### src/rtl/keypad_pkg.sv
// Shared constants, row-state type and helpers for the 4x4 keypad matrix scanner.
// Includes the ghost-pattern check used when KEYPAD_GHOST_REJECT_EN is defined.
package keypad_pkg;

    localparam int NUM_ROWS = 4;
    localparam int NUM_COLS = 4;
    localparam int NUM_KEYS = 16;

    typedef enum logic [1:0] {
        ROW0 = 2'd0,
        ROW1 = 2'd1,
        ROW2 = 2'd2,
        ROW3 = 2'd3
    } row_state_t;

    function automatic logic [NUM_ROWS-1:0] row_drive(input row_state_t r);
        return ~(4'b0001 << r);
    endfunction

    function automatic logic [3:0] key_index(input logic [1:0] r, input logic [1:0] c);
        return 4'(r * NUM_COLS + c);
    endfunction

    // Two rows sharing two or more closed columns form a rectangle whose fourth corner is ambiguous.
    function automatic logic ghost_detect(input logic [NUM_KEYS-1:0] scan);
        logic                g;
        logic [NUM_COLS-1:0] common;
        g = 1'b0;
        for (int a = 0; a < NUM_ROWS; a++) begin
            for (int b = a + 1; b < NUM_ROWS; b++) begin
                common = scan[a*NUM_COLS +: NUM_COLS] & scan[b*NUM_COLS +: NUM_COLS];
                if ($countones(common) >= 2) begin
                    g = 1'b1;
                end
            end
        end
        return g;
    endfunction

endpackage

### src/rtl/keypad_matrix_scanner_scan_tick_gen.sv
// Row-slot prescaler: tick is high on the last cycle of every CLK_DIV-cycle slot.
module scan_tick_gen
    import keypad_pkg::*;
#(
    parameter int CLK_DIV = 4
) (
    input  logic clk,
    input  logic rst,
    output logic tick
);

    localparam int             TW   = $clog2(CLK_DIV);
    localparam logic [TW-1:0]  LAST = TW'(CLK_DIV - 1);

    logic [TW-1:0] tick_cnt_r;

    // Free-running slot counter, wraps at CLK_DIV-1
    always_ff @(posedge clk or posedge rst) begin
        if (rst) begin
            tick_cnt_r <= '0;
        end else if (tick_cnt_r == LAST) begin
            tick_cnt_r <= '0;
        end else begin
            tick_cnt_r <= tick_cnt_r + TW'(1);
        end
    end

    assign tick = (tick_cnt_r == LAST);

endmodule

### src/rtl/keypad_matrix_scanner.sv
// 4x4 keypad row scanner with whole-scan debounce; bit i of keys feeds key_i of the encoder.
// Optional macro KEYPAD_GHOST_REJECT_EN adds rectangle (ghost) rejection and the ghost output.
module keypad_matrix_scanner
    import keypad_pkg::*;
#(
    parameter int CLK_DIV        = 4,
    parameter int DEBOUNCE_SCANS = 3
) (
    input  logic                clk,
    input  logic                rst,
    input  logic [NUM_COLS-1:0] col_in,
    output logic [NUM_ROWS-1:0] row_out,
    output logic [NUM_KEYS-1:0] keys,
    output logic                key_valid,
    output logic                key_event
`ifdef KEYPAD_GHOST_REJECT_EN
   ,output logic                ghost
`endif
);

    localparam int            SW         = $clog2(DEBOUNCE_SCANS + 1);
    localparam logic [SW-1:0] STABLE_MAX = SW'(DEBOUNCE_SCANS - 1);

    logic                tick_s;
    row_state_t          row_state_r;
    row_state_t          row_next_s;
    logic [NUM_KEYS-1:0] raw_r;
    logic [NUM_KEYS-1:0] prev_raw_r;
    logic [SW-1:0]       stable_cnt_r;
    logic [SW-1:0]       stable_next_s;
    logic                scan_done_r;
    logic                ghosted_s;
    logic                update_s;

    scan_tick_gen #(.CLK_DIV(CLK_DIV)) u_tick (
        .clk  (clk),
        .rst  (rst),
        .tick (tick_s)
    );

    // Next row in the scan rotation
    always_comb begin
        row_next_s = ROW0;
        case (row_state_r)
            ROW0:    row_next_s = ROW1;
            ROW1:    row_next_s = ROW2;
            ROW2:    row_next_s = ROW3;
            ROW3:    row_next_s = ROW0;
            default: row_next_s = ROW0;
        endcase
    end

    // Row FSM: sample columns at slot end, then drive the next row
    always_ff @(posedge clk or posedge rst) begin
        if (rst) begin
            row_state_r <= ROW0;
            row_out     <= 4'b1110;
            raw_r       <= '0;
            scan_done_r <= 1'b0;
        end else begin
            scan_done_r <= 1'b0;
            if (tick_s) begin
                raw_r[key_index(row_state_r, 2'd0) +: NUM_COLS] <= ~col_in;
                row_state_r <= row_next_s;
                row_out     <= row_drive(row_next_s);
                scan_done_r <= (row_state_r == ROW3);
            end
        end
    end

    // Stability counting and update decision for the just-completed scan
    always_comb begin
        ghosted_s = 1'b0;
`ifdef KEYPAD_GHOST_REJECT_EN
        ghosted_s = ghost_detect(raw_r);
`endif
        if (ghosted_s || (raw_r != prev_raw_r)) begin
            stable_next_s = '0;
        end else if (stable_cnt_r == STABLE_MAX) begin
            stable_next_s = stable_cnt_r;
        end else begin
            stable_next_s = stable_cnt_r + SW'(1);
        end
        update_s = scan_done_r && !ghosted_s && (stable_next_s == STABLE_MAX) && (raw_r != keys);
    end

    // Debounced outputs, updated on the cycle after scan completion
    always_ff @(posedge clk or posedge rst) begin
        if (rst) begin
            prev_raw_r   <= '0;
            stable_cnt_r <= '0;
            keys         <= '0;
            key_valid    <= 1'b0;
            key_event    <= 1'b0;
`ifdef KEYPAD_GHOST_REJECT_EN
            ghost        <= 1'b0;
`endif
        end else begin
            key_event <= 1'b0;
            if (scan_done_r) begin
                prev_raw_r   <= raw_r;
                stable_cnt_r <= stable_next_s;
`ifdef KEYPAD_GHOST_REJECT_EN
                ghost        <= ghosted_s;
`endif
                if (update_s) begin
                    keys      <= raw_r;
                    key_valid <= |raw_r;
                    key_event <= |(raw_r & ~keys);
                end
            end
        end
    end

endmodule

### config.mk
export PLATFORM = ihp-sg13g2
export DESIGN_NAME = keypad_matrix_scanner
export DESIGN_NICKNAME = d
export VERILOG_FILES = /design/src/rtl/keypad_pkg.sv /design/src/rtl/keypad_matrix_scanner_scan_tick_gen.sv /design/src/rtl/keypad_matrix_scanner.sv
export SDC_FILE = /design/constraint.sdc
export NUM_CORES = 1
export LEC_CHECK = 0
export ABC_AREA = 1
export BUFFER_PORTS_ARGS = -buffer_cell sg13g2_buf_4
export CAP_MARGIN = 20
export CORE_AREA = 17 17 160 106
export DETAILED_ROUTE_END_ITERATION = 7
export DIE_AREA = 0 0 177 123
export SYNTH_ARGS = -nofsm -noshare
export SYNTH_HDL_FRONTEND = slang
export SYNTH_SLANG_ARGS = --single-unit
### constraint.sdc
create_clock -name clk -period 2.15 [get_ports clk]
set_input_delay 0 -clock clk [delete_from_list [all_inputs] [get_ports clk]]
set_output_delay 0 -clock clk [all_outputs]
set_load 0.03 [all_outputs]
---- Yosys cells after proc, flatten, opt, wreduce, memory -nomap -nowiden ----
Index checks and enable logic that the tools add are counted.
storage, ports and cells
  flip-flop bits (word level) ............. 61
cells by class
  reductions and logical operators ........ 6
  muxes and demuxes ....................... 8
  add/subtract/negate cells ............... 3
  bitwise logic cells ..................... 4
  shifts and indexed selects .............. 3
  equal/unequal tests ..................... 8
operators by type and width
  operator                number
  $ne 16x16->1            2
  $reduce_or 16->1        2
  $and 16x16->16          1
  $bwmux 16               1
  $not 16->16             1
  $shift 4x6->16 const A  1
  $shiftx 4x6->16         1
  $eq 2x2->1 const B      5
  $not 4->4               2
  $pmux 2 s4              1
  $mux 2                  3
  $neg 4->6               1
  $add 2x1->2 const B     2
  $shl 1x2->4 const A     1
  $mux 1                  3
  $eq 2x1->1 const B      1
  $logic_and 1x1->1       2
  $logic_not 2->1         1
  $reduce_and 2->1        1

---- Logic depth before layout (Yosys ltp) ----
Gate-level depths: netlist (run 1).
  word-level depth ........................ 8
  depth in mapped cells ................... 13

---- By module ----
From an unflattened synthesis (run 1), not the netlist that was laid out.
second synthesis, totals
  cell total of the unflattened synthesis .. 346
  area total of the unflattened synthesis .. 5,307.1 sq um
by module, submodules not included
  module                 cells an instance  instances  area each (sq um)
  keypad_matrix_scanner  339                1          5,171.0
  scan_tick_gen          7                  1          136.1

---- Least setup slack after synthesis (run 1) ----
No wires, ideal clock.
  kind .................................... register to register
  start point ............................. register raw_r[9]
  end point ............................... register keys[10]
  setup time .............................. 0.119 ns
  arrival ................................. 1.097 ns
  buffers on the path ..................... 1
  data required time ...................... 2.031 ns
  setup slack ............................. 0.934 ns
  stages on the path, launching flop included .. 10
  clock period less this slack ............ 1.216 ns
  cell sequence ........................... dfrbpq_1 > xnor2_1 > nand2_1 > nor2_2 > nand2_2 > nor3_2 > nand2_2 > buf_8 > nand2_2 > nand2_2
between the ends
  word-level cells in the longest chain between the ends .. 6
ends and longest elaborated chain
  item                                 line                          text
  start: declaration                   keypad_matrix_scanner.sv:27   logic [NUM_KEYS-1:0] raw_r;
  start signal: indexed assignment     keypad_matrix_scanner.sv:63   raw_r[key_index(row_state_r, 2'd0) +: NUM_COLS] <= ~col_in;
  $ne 16x16->1                         keypad_matrix_scanner.sv:77   if (ghosted_s || (raw_r != prev_raw_r)) begin
  $mux 2                               keypad_matrix_scanner.sv:77
  $eq 2x2->1                           keypad_matrix_scanner.sv:84   update_s = scan_done_r && !ghosted_s && (stable_next_s == STABLE_MAX) && (raw_r != keys);
  $logic_and 1x1->1                    keypad_matrix_scanner.sv:84
  $logic_and 1x1->1 *                  keypad_matrix_scanner.sv:84
  $reduce_and 2->1 (no source line) *  -
  end signal: assignment               keypad_matrix_scanner.sv:107  keys <= raw_r;
  end: declaration                     keypad_matrix_scanner.sv:13   output logic [NUM_KEYS-1:0] keys,
Every way passes the cells marked *; elsewhere a longest branch is shown, timed or not.
A chain may end at the register's enable or synchronous reset.

---- Final worst setup path (run 1) ----
  start point ............................. register raw_r[5]
  end point ............................... register keys[11]
Same word-level chain as after synthesis.

==> flow_metrics.py, run 1 <==
metrics = {
    "run_status": {
        "status": "finished, violations left",
        "violations": "max-fanout violations",
    },
    "floorplan": {
        "die_x_um": 177,
        "die_area_um2": 21800,
        "io_pins": 28,
        "initial_core_util": 0.436,
        "nWellTaps": 0,
        "rows": 23,
        "coreArea_um2": 12400,
        "die_h_um": 123,
    },
    "drt": {
        "drc": 0,
        "route.metal3.wl_um": 5160,
        "vias": 2364,
        "wirelength_um": 10100,
        "metal2Wirelength_um": 4820,
        "post_drt_via_cell_ratio": 5.87,
        "antenna_left": 0,
        "wl_metal4_um": 128,
        "dr.pass1.iters": 4,
        "wl_per_cell_um": 25.1,
        "drtIter0Drc": 158,
    },
    "timing": {
        "fmax_mhz": 714,
        "rsz0062_at_grt": "no",
        "setup_violations": 0,
        "drv_slew": 0,
        "drv_fanout": 1,
        "hold_viol_final": 0,
        "layout_min_cycle_time_ns": 1.40,
        "skew_ns": 0.00440,
        "period_share": 0.651,
        "setup_tns_ns": 0,
        "slew_headroom": 0.897,
        "tightest_slew_ns": 0.259,
    },
    "critical_path": {
        "worstSetupEndpointType": "register",
        "cp-start-kind": "register",
        "crit_required_ns": 2.32,
        "critPathMaxFanout": 8,
        "worstPathArrival_ns": 1.57,
        "crit_type": "register to register",
    },
    "cts": {
        "cts-buffers-inserted": 17,
        "clock_tree.buffer_depth": 2,
        "clock_latency_ns": 0.29,
        "htree_levels": 4,
        "root_buffer": "buf_8",
        "cts.sinks": 61,
        "postCtsSetupRepairBufs": 0,
        "cts_tree": "done",
        "path_clk_slew_ns": 0.03,
    },
    "global_routing": {
        "grt_max_degree": 17,
        "grt_usage": 0.0668,
        "grt_pass1_wl_um": 16200,
        "antenna_found_initial": 0,
        "grt_overflow_total": 0,
        "grt_pass1_vias": 2453,
    },
    "layout": {
        "multi_input_area_um2": 2080,
        "antenna_cells": 0,
        "fillers": 699,
        "syn_to_final_growth_pct": 23.7,
        "seq_area_um2": 2990,
        "drive_gt1_frac": 0.184,
        "mostFrequentLayoutCell": "dfrbpq_1",
        "nets": 408,
        "layout_common_cells": "dfrbpq_1, nand2_1, nor2_1",
    },
    "logic_synthesis": {
        "netlist_instances": 338,
        "synth_cell_types": 21,
        "synth.avg_cell_area_um2": 16.0,
        "synth_nets": 344,
        "synth_area_um2": 5400,
        "yosysWarnings": 1,
        "ys_seq_area_frac": 0.553,
        "synth-seq-cells": 61,
    },
    "place": {
        "gp_congestion": 0.471,
        "dp_hpwl_um": 7800,
        "portBuffers": 27,
    },
    "power_and_ir_drop": {
        "ir_drop_mv": 9.76,
        "p_leak_nw": 403,
        "total_power_mw": 3.18,
        "p_per_area_nw_per_um2": 476,
    },
    "job": {
        "cap_violations": 0,
    },
    "min_path": {
        "holdCritPathClass": "primary input to asynchronous set/reset pin",
    },
}
[cell usage after synthesis, drive strengths merged]
master   n  share of area
nor3     3         0.0077
nor4     4         0.0081
xnor2   17          0.046
nand4    1         0.0020
nand3b   1         0.0024
buf     10          0.022
xor2     1         0.0027
o21ai   24          0.040
inv     40          0.040
nand3   21          0.035
nand2   77           0.12
nor2b    1         0.0017
a21oi   23          0.039
dfrbpq  61           0.55
mux2     3          0.010
nor2    51          0.070
[routing by layer]
layer | global-route usage | up-vias | share of wire
Metal2 | 0.144 | 1084 | 0.48
Metal3 | 0.124 | 37 | 0.51
Metal1 | - | 1243 | -
Metal4 | 0 | 0 | 0.013
Metal5 | 0 | - | 0
[power by group]
part           switching [mW]  internal, mW
combinational          0.0472        0.0346
sequential             0.0247          1.54
clock                   0.417          1.11
[critical path, cell delays in order (launching register included)]
cell and delay (ns):
dfrbpq_1 0.26, inv_1 0.11, nand2_1 0.07, o21ai_1 0.05, nor2_1 0.09, nand2_1 0.10, nor2_1 0.09, nand2_2 0.09
nand2_2 0.05, buf_1 0.23, nand2_2 0.09, nand2_2 0.04
[per-stage QoR]
stage,std cells,cell area [um2],hold slack (ns),setup slack [ns],utilization
2_1_floorplan,338,5400,0.0723,0.872,-
3_3_place_gp,379,5850,0.167,0.749,0.472
3_5_place_dp,379,5850,0.177,0.760,0.472
4_1_cts,403,6680,0.0203,0.728,0.539
5_1_grt,403,6680,0.0287,0.593,0.539
6_report,403,6680,0.0212,0.750,0.539
[path summary, 6_finish.rpt]
kind / slack, ns / to / start / depth (start not counted)
worst max-delay path: 0.75 / keys[11] / raw_r[5] / 11
worst min-delay path: 0.02 / prev_raw_r[4] / rst / 2
worst max register to register: 0.75 / keys[11] / raw_r[5] / 11
worst min register to register: 0.26 / u_tick.tick_cnt_r[0] / u_tick.tick_cnt_r[0] / 1
max in group asynchronous: 1.53 / prev_raw_r[5] / rst / 5
min in group clk: 0.25 / raw_r[15] / col_in[3] / 3
[registers in the layout, indices dropped and copies added (netlist names)]
name               flops
keys                  16
raw_r                 16
key_valid              1
key_event              1
stable_cnt_r           2
scan_done_r            1
prev_raw_r            16
row_out                4
row_state_r            2
u_tick.tick_cnt_r      2
[cell families after synthesis]
group,Yosys count,share of synthesized area
AO/OA/AOI/OAI,47,0.0789
XOR/XNOR,18,0.0484
multiplexers,3,0.0101
buffers and inverters,50,0.0625
flip-flops,61,0.553
AND/OR/NAND/NOR,159,0.247
[timing repair]
action	CTS	global route
hold endpoints to repair	16	0
resized for setup	0	0
hold buffers	4	0
[final cells by class]
| cell class | instances | share of cell area |
|---|---|---|
| clock buffers | 17 | 0.112 |
| clock inverters | 3 | 0.00244 |
| inverters | 40 | 0.0326 |
| multi-input cells | 227 | 0.311 |
| flip-flops and latches | 61 | 0.447 |
| repair buffers | 55 | 0.0948 |
(Power assumes the default switching activity.)
==> run 2: changes to the inputs <==
- clock period: 2.15 -> 1.4 ns (I/O delays scaled with it)
==> flow_metrics.py, run 2 (synthesis results as in run 1) <==
metrics = {
    "timing": {
        "slew_headroom": 0.905,
        "skew_ns": 0.00566,
        "setup_violations": 0,
        "period_share": 0.911,
        "setup_tns_ns": 0,
        "fmax_mhz": 784,
        "layout_min_cycle_time_ns": 1.28,
        "worst_slack_ns": 0.124,
        "rsz0062_at_grt": "no",
        "drv_slew": 0,
        "hold_viol_final": 0,
        "tightest_slew_ns": 0.238,
        "drv_fanout": 1,
    },
    "cts": {
        "path_clk_slew_ns": 0.03,
        "cts_tree": "done",
        "cts-buffers-inserted": 17,
        "clock_latency_ns": 0.29,
        "cts.sinks": 61,
        "root_buffer": "buf_8",
        "postCtsSetupRepairBufs": 0,
        "htree_levels": 4,
        "clock_tree.buffer_depth": 2,
    },
    "layout": {
        "syn_to_final_growth_pct": 25.3,
        "mostFrequentLayoutCell": "dfrbpq_1",
        "layout_common_cells": "dfrbpq_1, nand2_1, nor2_1",
        "nets": 417,
        "fin_area_um2": 6770,
        "antenna_cells": 0,
        "top_regs": "keys: 16 flops, prev_raw_r: 16 flops, raw_r: 16 flops",
        "drive_gt1_frac": 0.204,
    },
    "drt": {
        "wl_metal4_um": 91,
        "vias": 2350,
        "metal2Wirelength_um": 4660,
        "wirelength_um": 10100,
        "drtIter0Drc": 92,
        "wl_per_cell_um": 24.5,
        "dr.pass1.iters": 4,
        "post_drt_via_cell_ratio": 5.70,
        "antenna_left": 0,
        "drc": 0,
        "route.metal3.wl_um": 5340,
    },
    "power_and_ir_drop": {
        "p_clk_frac": 0.480,
        "p_switching_mw": 0.746,
        "intPower_mw": 4.14,
        "power_frac_seq": 0.493,
        "p_per_area_nw_per_um2": 722,
        "ir_drop_mv": 6.00,
        "p_leak_nw": 398,
        "power.share.combinational": 0.027,
        "swShare": 0.153,
    },
    "floorplan": {
        "die_x_um": 177,
        "io_pins": 28,
        "die_h_um": 123,
        "rows": 23,
        "nWellTaps": 0,
        "initial_core_util": 0.436,
        "coreArea_um2": 12400,
        "die_area_um2": 21800,
    },
    "run_status": {
        "violations": "max-fanout violations",
        "status": "finished, violations left",
    },
    "global_routing": {
        "grt_pass1_wl_um": 16600,
        "grt_overflow_total": 0,
        "grt_max_degree": 17,
        "antenna_found_initial": 0,
        "grt_usage": 0.0688,
        "grt_pass1_vias": 2613,
    },
    "critical_path": {
        "max_stage_delay_ns": 0.28,
        "crit_path_cell_trace": "xnor2_1 > nand2_1 > nor2_1 > nand2_2 > nor3_2 > buf_2 > nand3_1 > nand2_2",
        "crit_family": "simple AND/OR/NAND/NOR gates",
        "reg2reg_depth": 8,
        "crit_path_frequent_cell": "nand2_2",
        "crit_required_ns": 1.57,
        "cp_num_cells": 8,
        "critPathMaxFanout": 8,
        "worstPathArrival_ns": 1.45,
        "worstSetupEndpointType": "register",
        "cpMaxStageDelayCell": "dfrbpq_1",
        "crit_type": "register to register",
        "cp-start-kind": "register",
        "path_buf_inv": 1,
        "r2r_slack_ns": 0.12,
    },
    "place": {
        "dp_hpwl_um": 7910,
        "place_ws_ns": 0.0633,
        "portBuffers": 27,
        "gp_congestion": 0.479,
        "placed_cell_area_um2": 5920,
    },
    "job": {
        "cap_violations": 0,
    },
    "min_path": {
        "holdCritPathClass": "primary input to asynchronous set/reset pin",
    },
}
[run 2: timing repair]
action,4_1_cts,5_1_grt
endpoints found under the hold margin,16,0
endpoints found under the setup margin,0,16
hold buffers,4,0
gates resized for setup,0,9
[run 2: cell type report]
| cell class | instances | area [um2] |
|---|---|---|
| flip-flops and latches | 61 | 2990 |
| clock buffers | 17 | 749 |
| fillers | 699 | 5620 |
| inverters | 40 | 218 |
| clock inverters | 3 | 16.3 |
| multi-input cells | 227 | 2080 |
| repair buffers | 64 | 717 |
[run 2: path summary, 6_finish.rpt]
path	from	endpoint
max	raw_r[7]	keys[1]
min	rst	raw_r[1]
max reg2reg	raw_r[7]	keys[1]
min reg2reg	u_tick.tick_cnt_r[0]	u_tick.tick_cnt_r[0]
max in group asynchronous	rst	prev_raw_r[6]
min in group clk	col_in[2]	raw_r[14]
[run 2: routing by layer]
layer	global-route usage	share of wire
Metal5	0	0.0013
Metal4	0	0.0090
Metal3	0.129	0.53
Metal2	0.148	0.46
[run 2: power by group through the flow]
stage	clock network, mW	registers (mW)	logic [mW]
after floorplan	0	2.42	0.0786
after global placement	0	2.42	0.124
after detailed placement	0	2.42	0.125
after CTS	2.36	2.41	0.134
after global routing	2.45	2.41	0.151
final	2.35	2.41	0.134
[run 2: through the flow]
step	total power, mW	cells	util	hold WS (ns)
2_1_floorplan	2.49	338	-	0.0723
3_3_place_gp	2.55	388	0.478	0.169
3_5_place_dp	2.55	388	0.478	0.173
4_1_cts	4.90	412	0.545	0.0289
5_1_grt	5.02	412	0.546	0.0467
6_report	4.89	412	0.546	0.0244
[run 2: worst register-to-register path, stage delays in order, from the launching register on]
cell	delay, ns
dfrbpq_1	0.28
xnor2_1	0.14
nand2_1	0.06
nor2_1	0.09
nand2_2	0.07
nor3_2	0.16
buf_2	0.18
nand3_1	0.12
nand2_2	0.06
==> run 3: changes to the inputs <==
--- a/config.mk
+++ b/config.mk
@@ -13,2 +13,3 @@
 export DIE_AREA = 0 0 177 123
+export SETUP_SLACK_MARGIN = 0.5
 export SYNTH_ARGS = -nofsm -noshare
==> constraint.sdc (replaced) <==
create_clock -name clk -period 1.4 [get_ports clk]
set_input_delay 0.21 -clock clk [delete_from_list [all_inputs] [get_ports clk]]
set_output_delay 0.21 -clock clk [all_outputs]
set_load 0.03 [all_outputs]
==> flow_metrics.py, run 3 (synthesis results as in run 1) <==
metrics = {
    "critical_path": {
        "critPathMaxFanout": 8,
        "worstSetupEndpointType": "register",
        "crit_path_frequent_cell": "nand2_2",
        "max_stage_delay_ns": 0.21,
        "crit_type": "register to register",
        "crit_required_ns": 1.58,
        "cp-start-kind": "register",
        "worstPathArrival_ns": 1.36,
        "cpMaxStageDelayCell": "dfrbpq_2",
        "crit_path_cell_trace": "xnor2_1 > nand2_1 > nor2_2 > nand2_2 > nor3_2 > buf_8 > nand2_2 > buf_8 > nand2_2 > nand2_2",
    },
    "floorplan": {
        "initial_core_util": 0.436,
        "die_h_um": 123,
        "io_pins": 28,
        "nWellTaps": 0,
        "die_x_um": 177,
        "coreArea_um2": 12400,
        "rows": 23,
        "die_area_um2": 21800,
    },
    "cts": {
        "clock_latency_ns": 0.30,
        "cts.sinks": 61,
        "path_clk_slew_ns": 0.03,
        "root_buffer": "buf_8",
        "cts-buffers-inserted": 17,
        "htree_levels": 4,
        "cts_tree": "done",
        "clock_tree.buffer_depth": 2,
    },
    "power_and_ir_drop": {
        "ir_drop_mv": 14.0,
        "p_per_area_nw_per_um2": 682,
        "p_leak_nw": 368,
    },
    "drt": {
        "drc": 0,
        "antenna_left": 0,
        "drtIter0Drc": 123,
        "wl_metal4_um": 210,
        "metal2Wirelength_um": 5590,
        "post_drt_via_cell_ratio": 5.54,
        "wirelength_um": 11600,
        "dr.pass1.iters": 4,
        "vias": 2596,
        "route.metal3.wl_um": 5820,
        "wl_per_cell_um": 24.8,
    },
    "timing": {
        "setup_tns_ns": 0,
        "worst_slack_ns": 0.217,
        "drv_fanout": 1,
        "period_share": 0.845,
        "fin_hold_ws_ns": 0.0821,
        "tightest_slew_ns": 0.236,
        "skew_ns": 0.0122,
        "fmax_mhz": 845,
        "setup_violations": 0,
        "rsz0062_at_grt": "yes",
        "drv_slew": 0,
        "slew_headroom": 0.906,
        "layout_min_cycle_time_ns": 1.18,
        "hold_viol_final": 0,
    },
    "layout": {
        "antenna_cells": 0,
        "layout_common_cells": "buf_1, nor2_1, inv_1",
        "final_cells": 469,
        "drive_gt1_frac": 0.322,
        "final_util": 0.600,
        "fillers": 659,
        "nets": 463,
        "syn_to_final_growth_pct": 37.7,
        "top_regs": "keys: 16 flops, prev_raw_r: 16 flops, raw_r: 16 flops",
        "mostFrequentLayoutCell": "buf_1",
    },
    "place": {
        "place_ws_ns": 0.113,
        "dp_hpwl_um": 7800,
        "dpl.cell_count": 383,
        "portBuffers": 27,
        "gp_congestion": 0.486,
    },
    "run_status": {
        "violations": "max-fanout violations",
        "status": "finished, violations left",
    },
    "global_routing": {
        "grt_max_degree": 17,
        "grt_overflow_total": 0,
        "grt_usage": 0.0734,
        "grt_pass1_wl_um": 17600,
        "grt_pass1_vias": 2629,
        "antenna_found_initial": 0,
    },
    "min_path": {
        "holdCritPathClass": "primary input to register",
    },
    "job": {
        "cap_violations": 0,
    },
}
run 3: cell count changes in the layout (fill, tap and decap cells not counted), moves of 14 or more:
cell and change:
dfrbpq_1 -29, nand2_2 +14, dfrbpq_2 +29, buf_1 +50
nand2_1 -14
run 3: cell type report:
cell class / instances / area (um2) / share of cell area
multi-input cells: 227 / 2180 / 0.293
clock buffers: 28 / 829 / 0.111
repair buffers: 110 / 1140 / 0.153
clock inverters: 3 / 16.3 / 0.00219
inverters: 40 / 230 / 0.0310
flip-flops and latches: 61 / 3050 / 0.409
run 3: critical path: cells and delay by family, from the launching register on:
family                    cells  cell delay [ns]
xor gates and xnor gates      1             0.12
DFF                           1             0.21
buffers and inverters         2             0.22
and+or+nand+nor               7             0.52
run 3: path summary, 6_finish.rpt:
check / endpoint / slack, ns / from / cells past startpoint
setup reg to reg: keys[1] / 0.22 / raw_r[10] / 10
min in group asynchronous: prev_raw_r[11] / 0.13 / rst / 2
hold reg to reg: row_out[0] / 0.30 / row_out[0] / 2
setup / recovery: keys[1] / 0.22 / raw_r[10] / 10
hold / removal: raw_r[5] / 0.08 / col_in[1] / 2
max in group asynchronous: keys[6] / 0.80 / rst / 4
run 3: where the power goes:
group	switching (mW)	internal, mW	total (mW)
Clock	0.692	1.80	2.49
Combinational	0.0983	0.0679	0.166
Sequential	0.0306	2.39	2.42
run 3: timing repair:
item                       in CTS  in global routing
setup endpoints to repair      38                 56
pin swaps                      18                 16
gates resized for setup        32                 30
hold buffers                    0                  0
setup buffers                  36                 19
gates cloned                    0                  0
run 3: metrics by stage:
step,power (mW),instance area (um2)
floorplan,2.50,5460
global placement,2.56,5940
detailed placement,2.56,5940
CTS,5.08,7200
global route,5.21,7440
finish,5.08,7440
run 3: metal layers:
metal | GRT usage | share of wire
Metal3 | 0.139 | 0.50
Metal5 | 0 | 0.00026
Metal2 | 0.156 | 0.48
Metal4 | 0 | 0.018
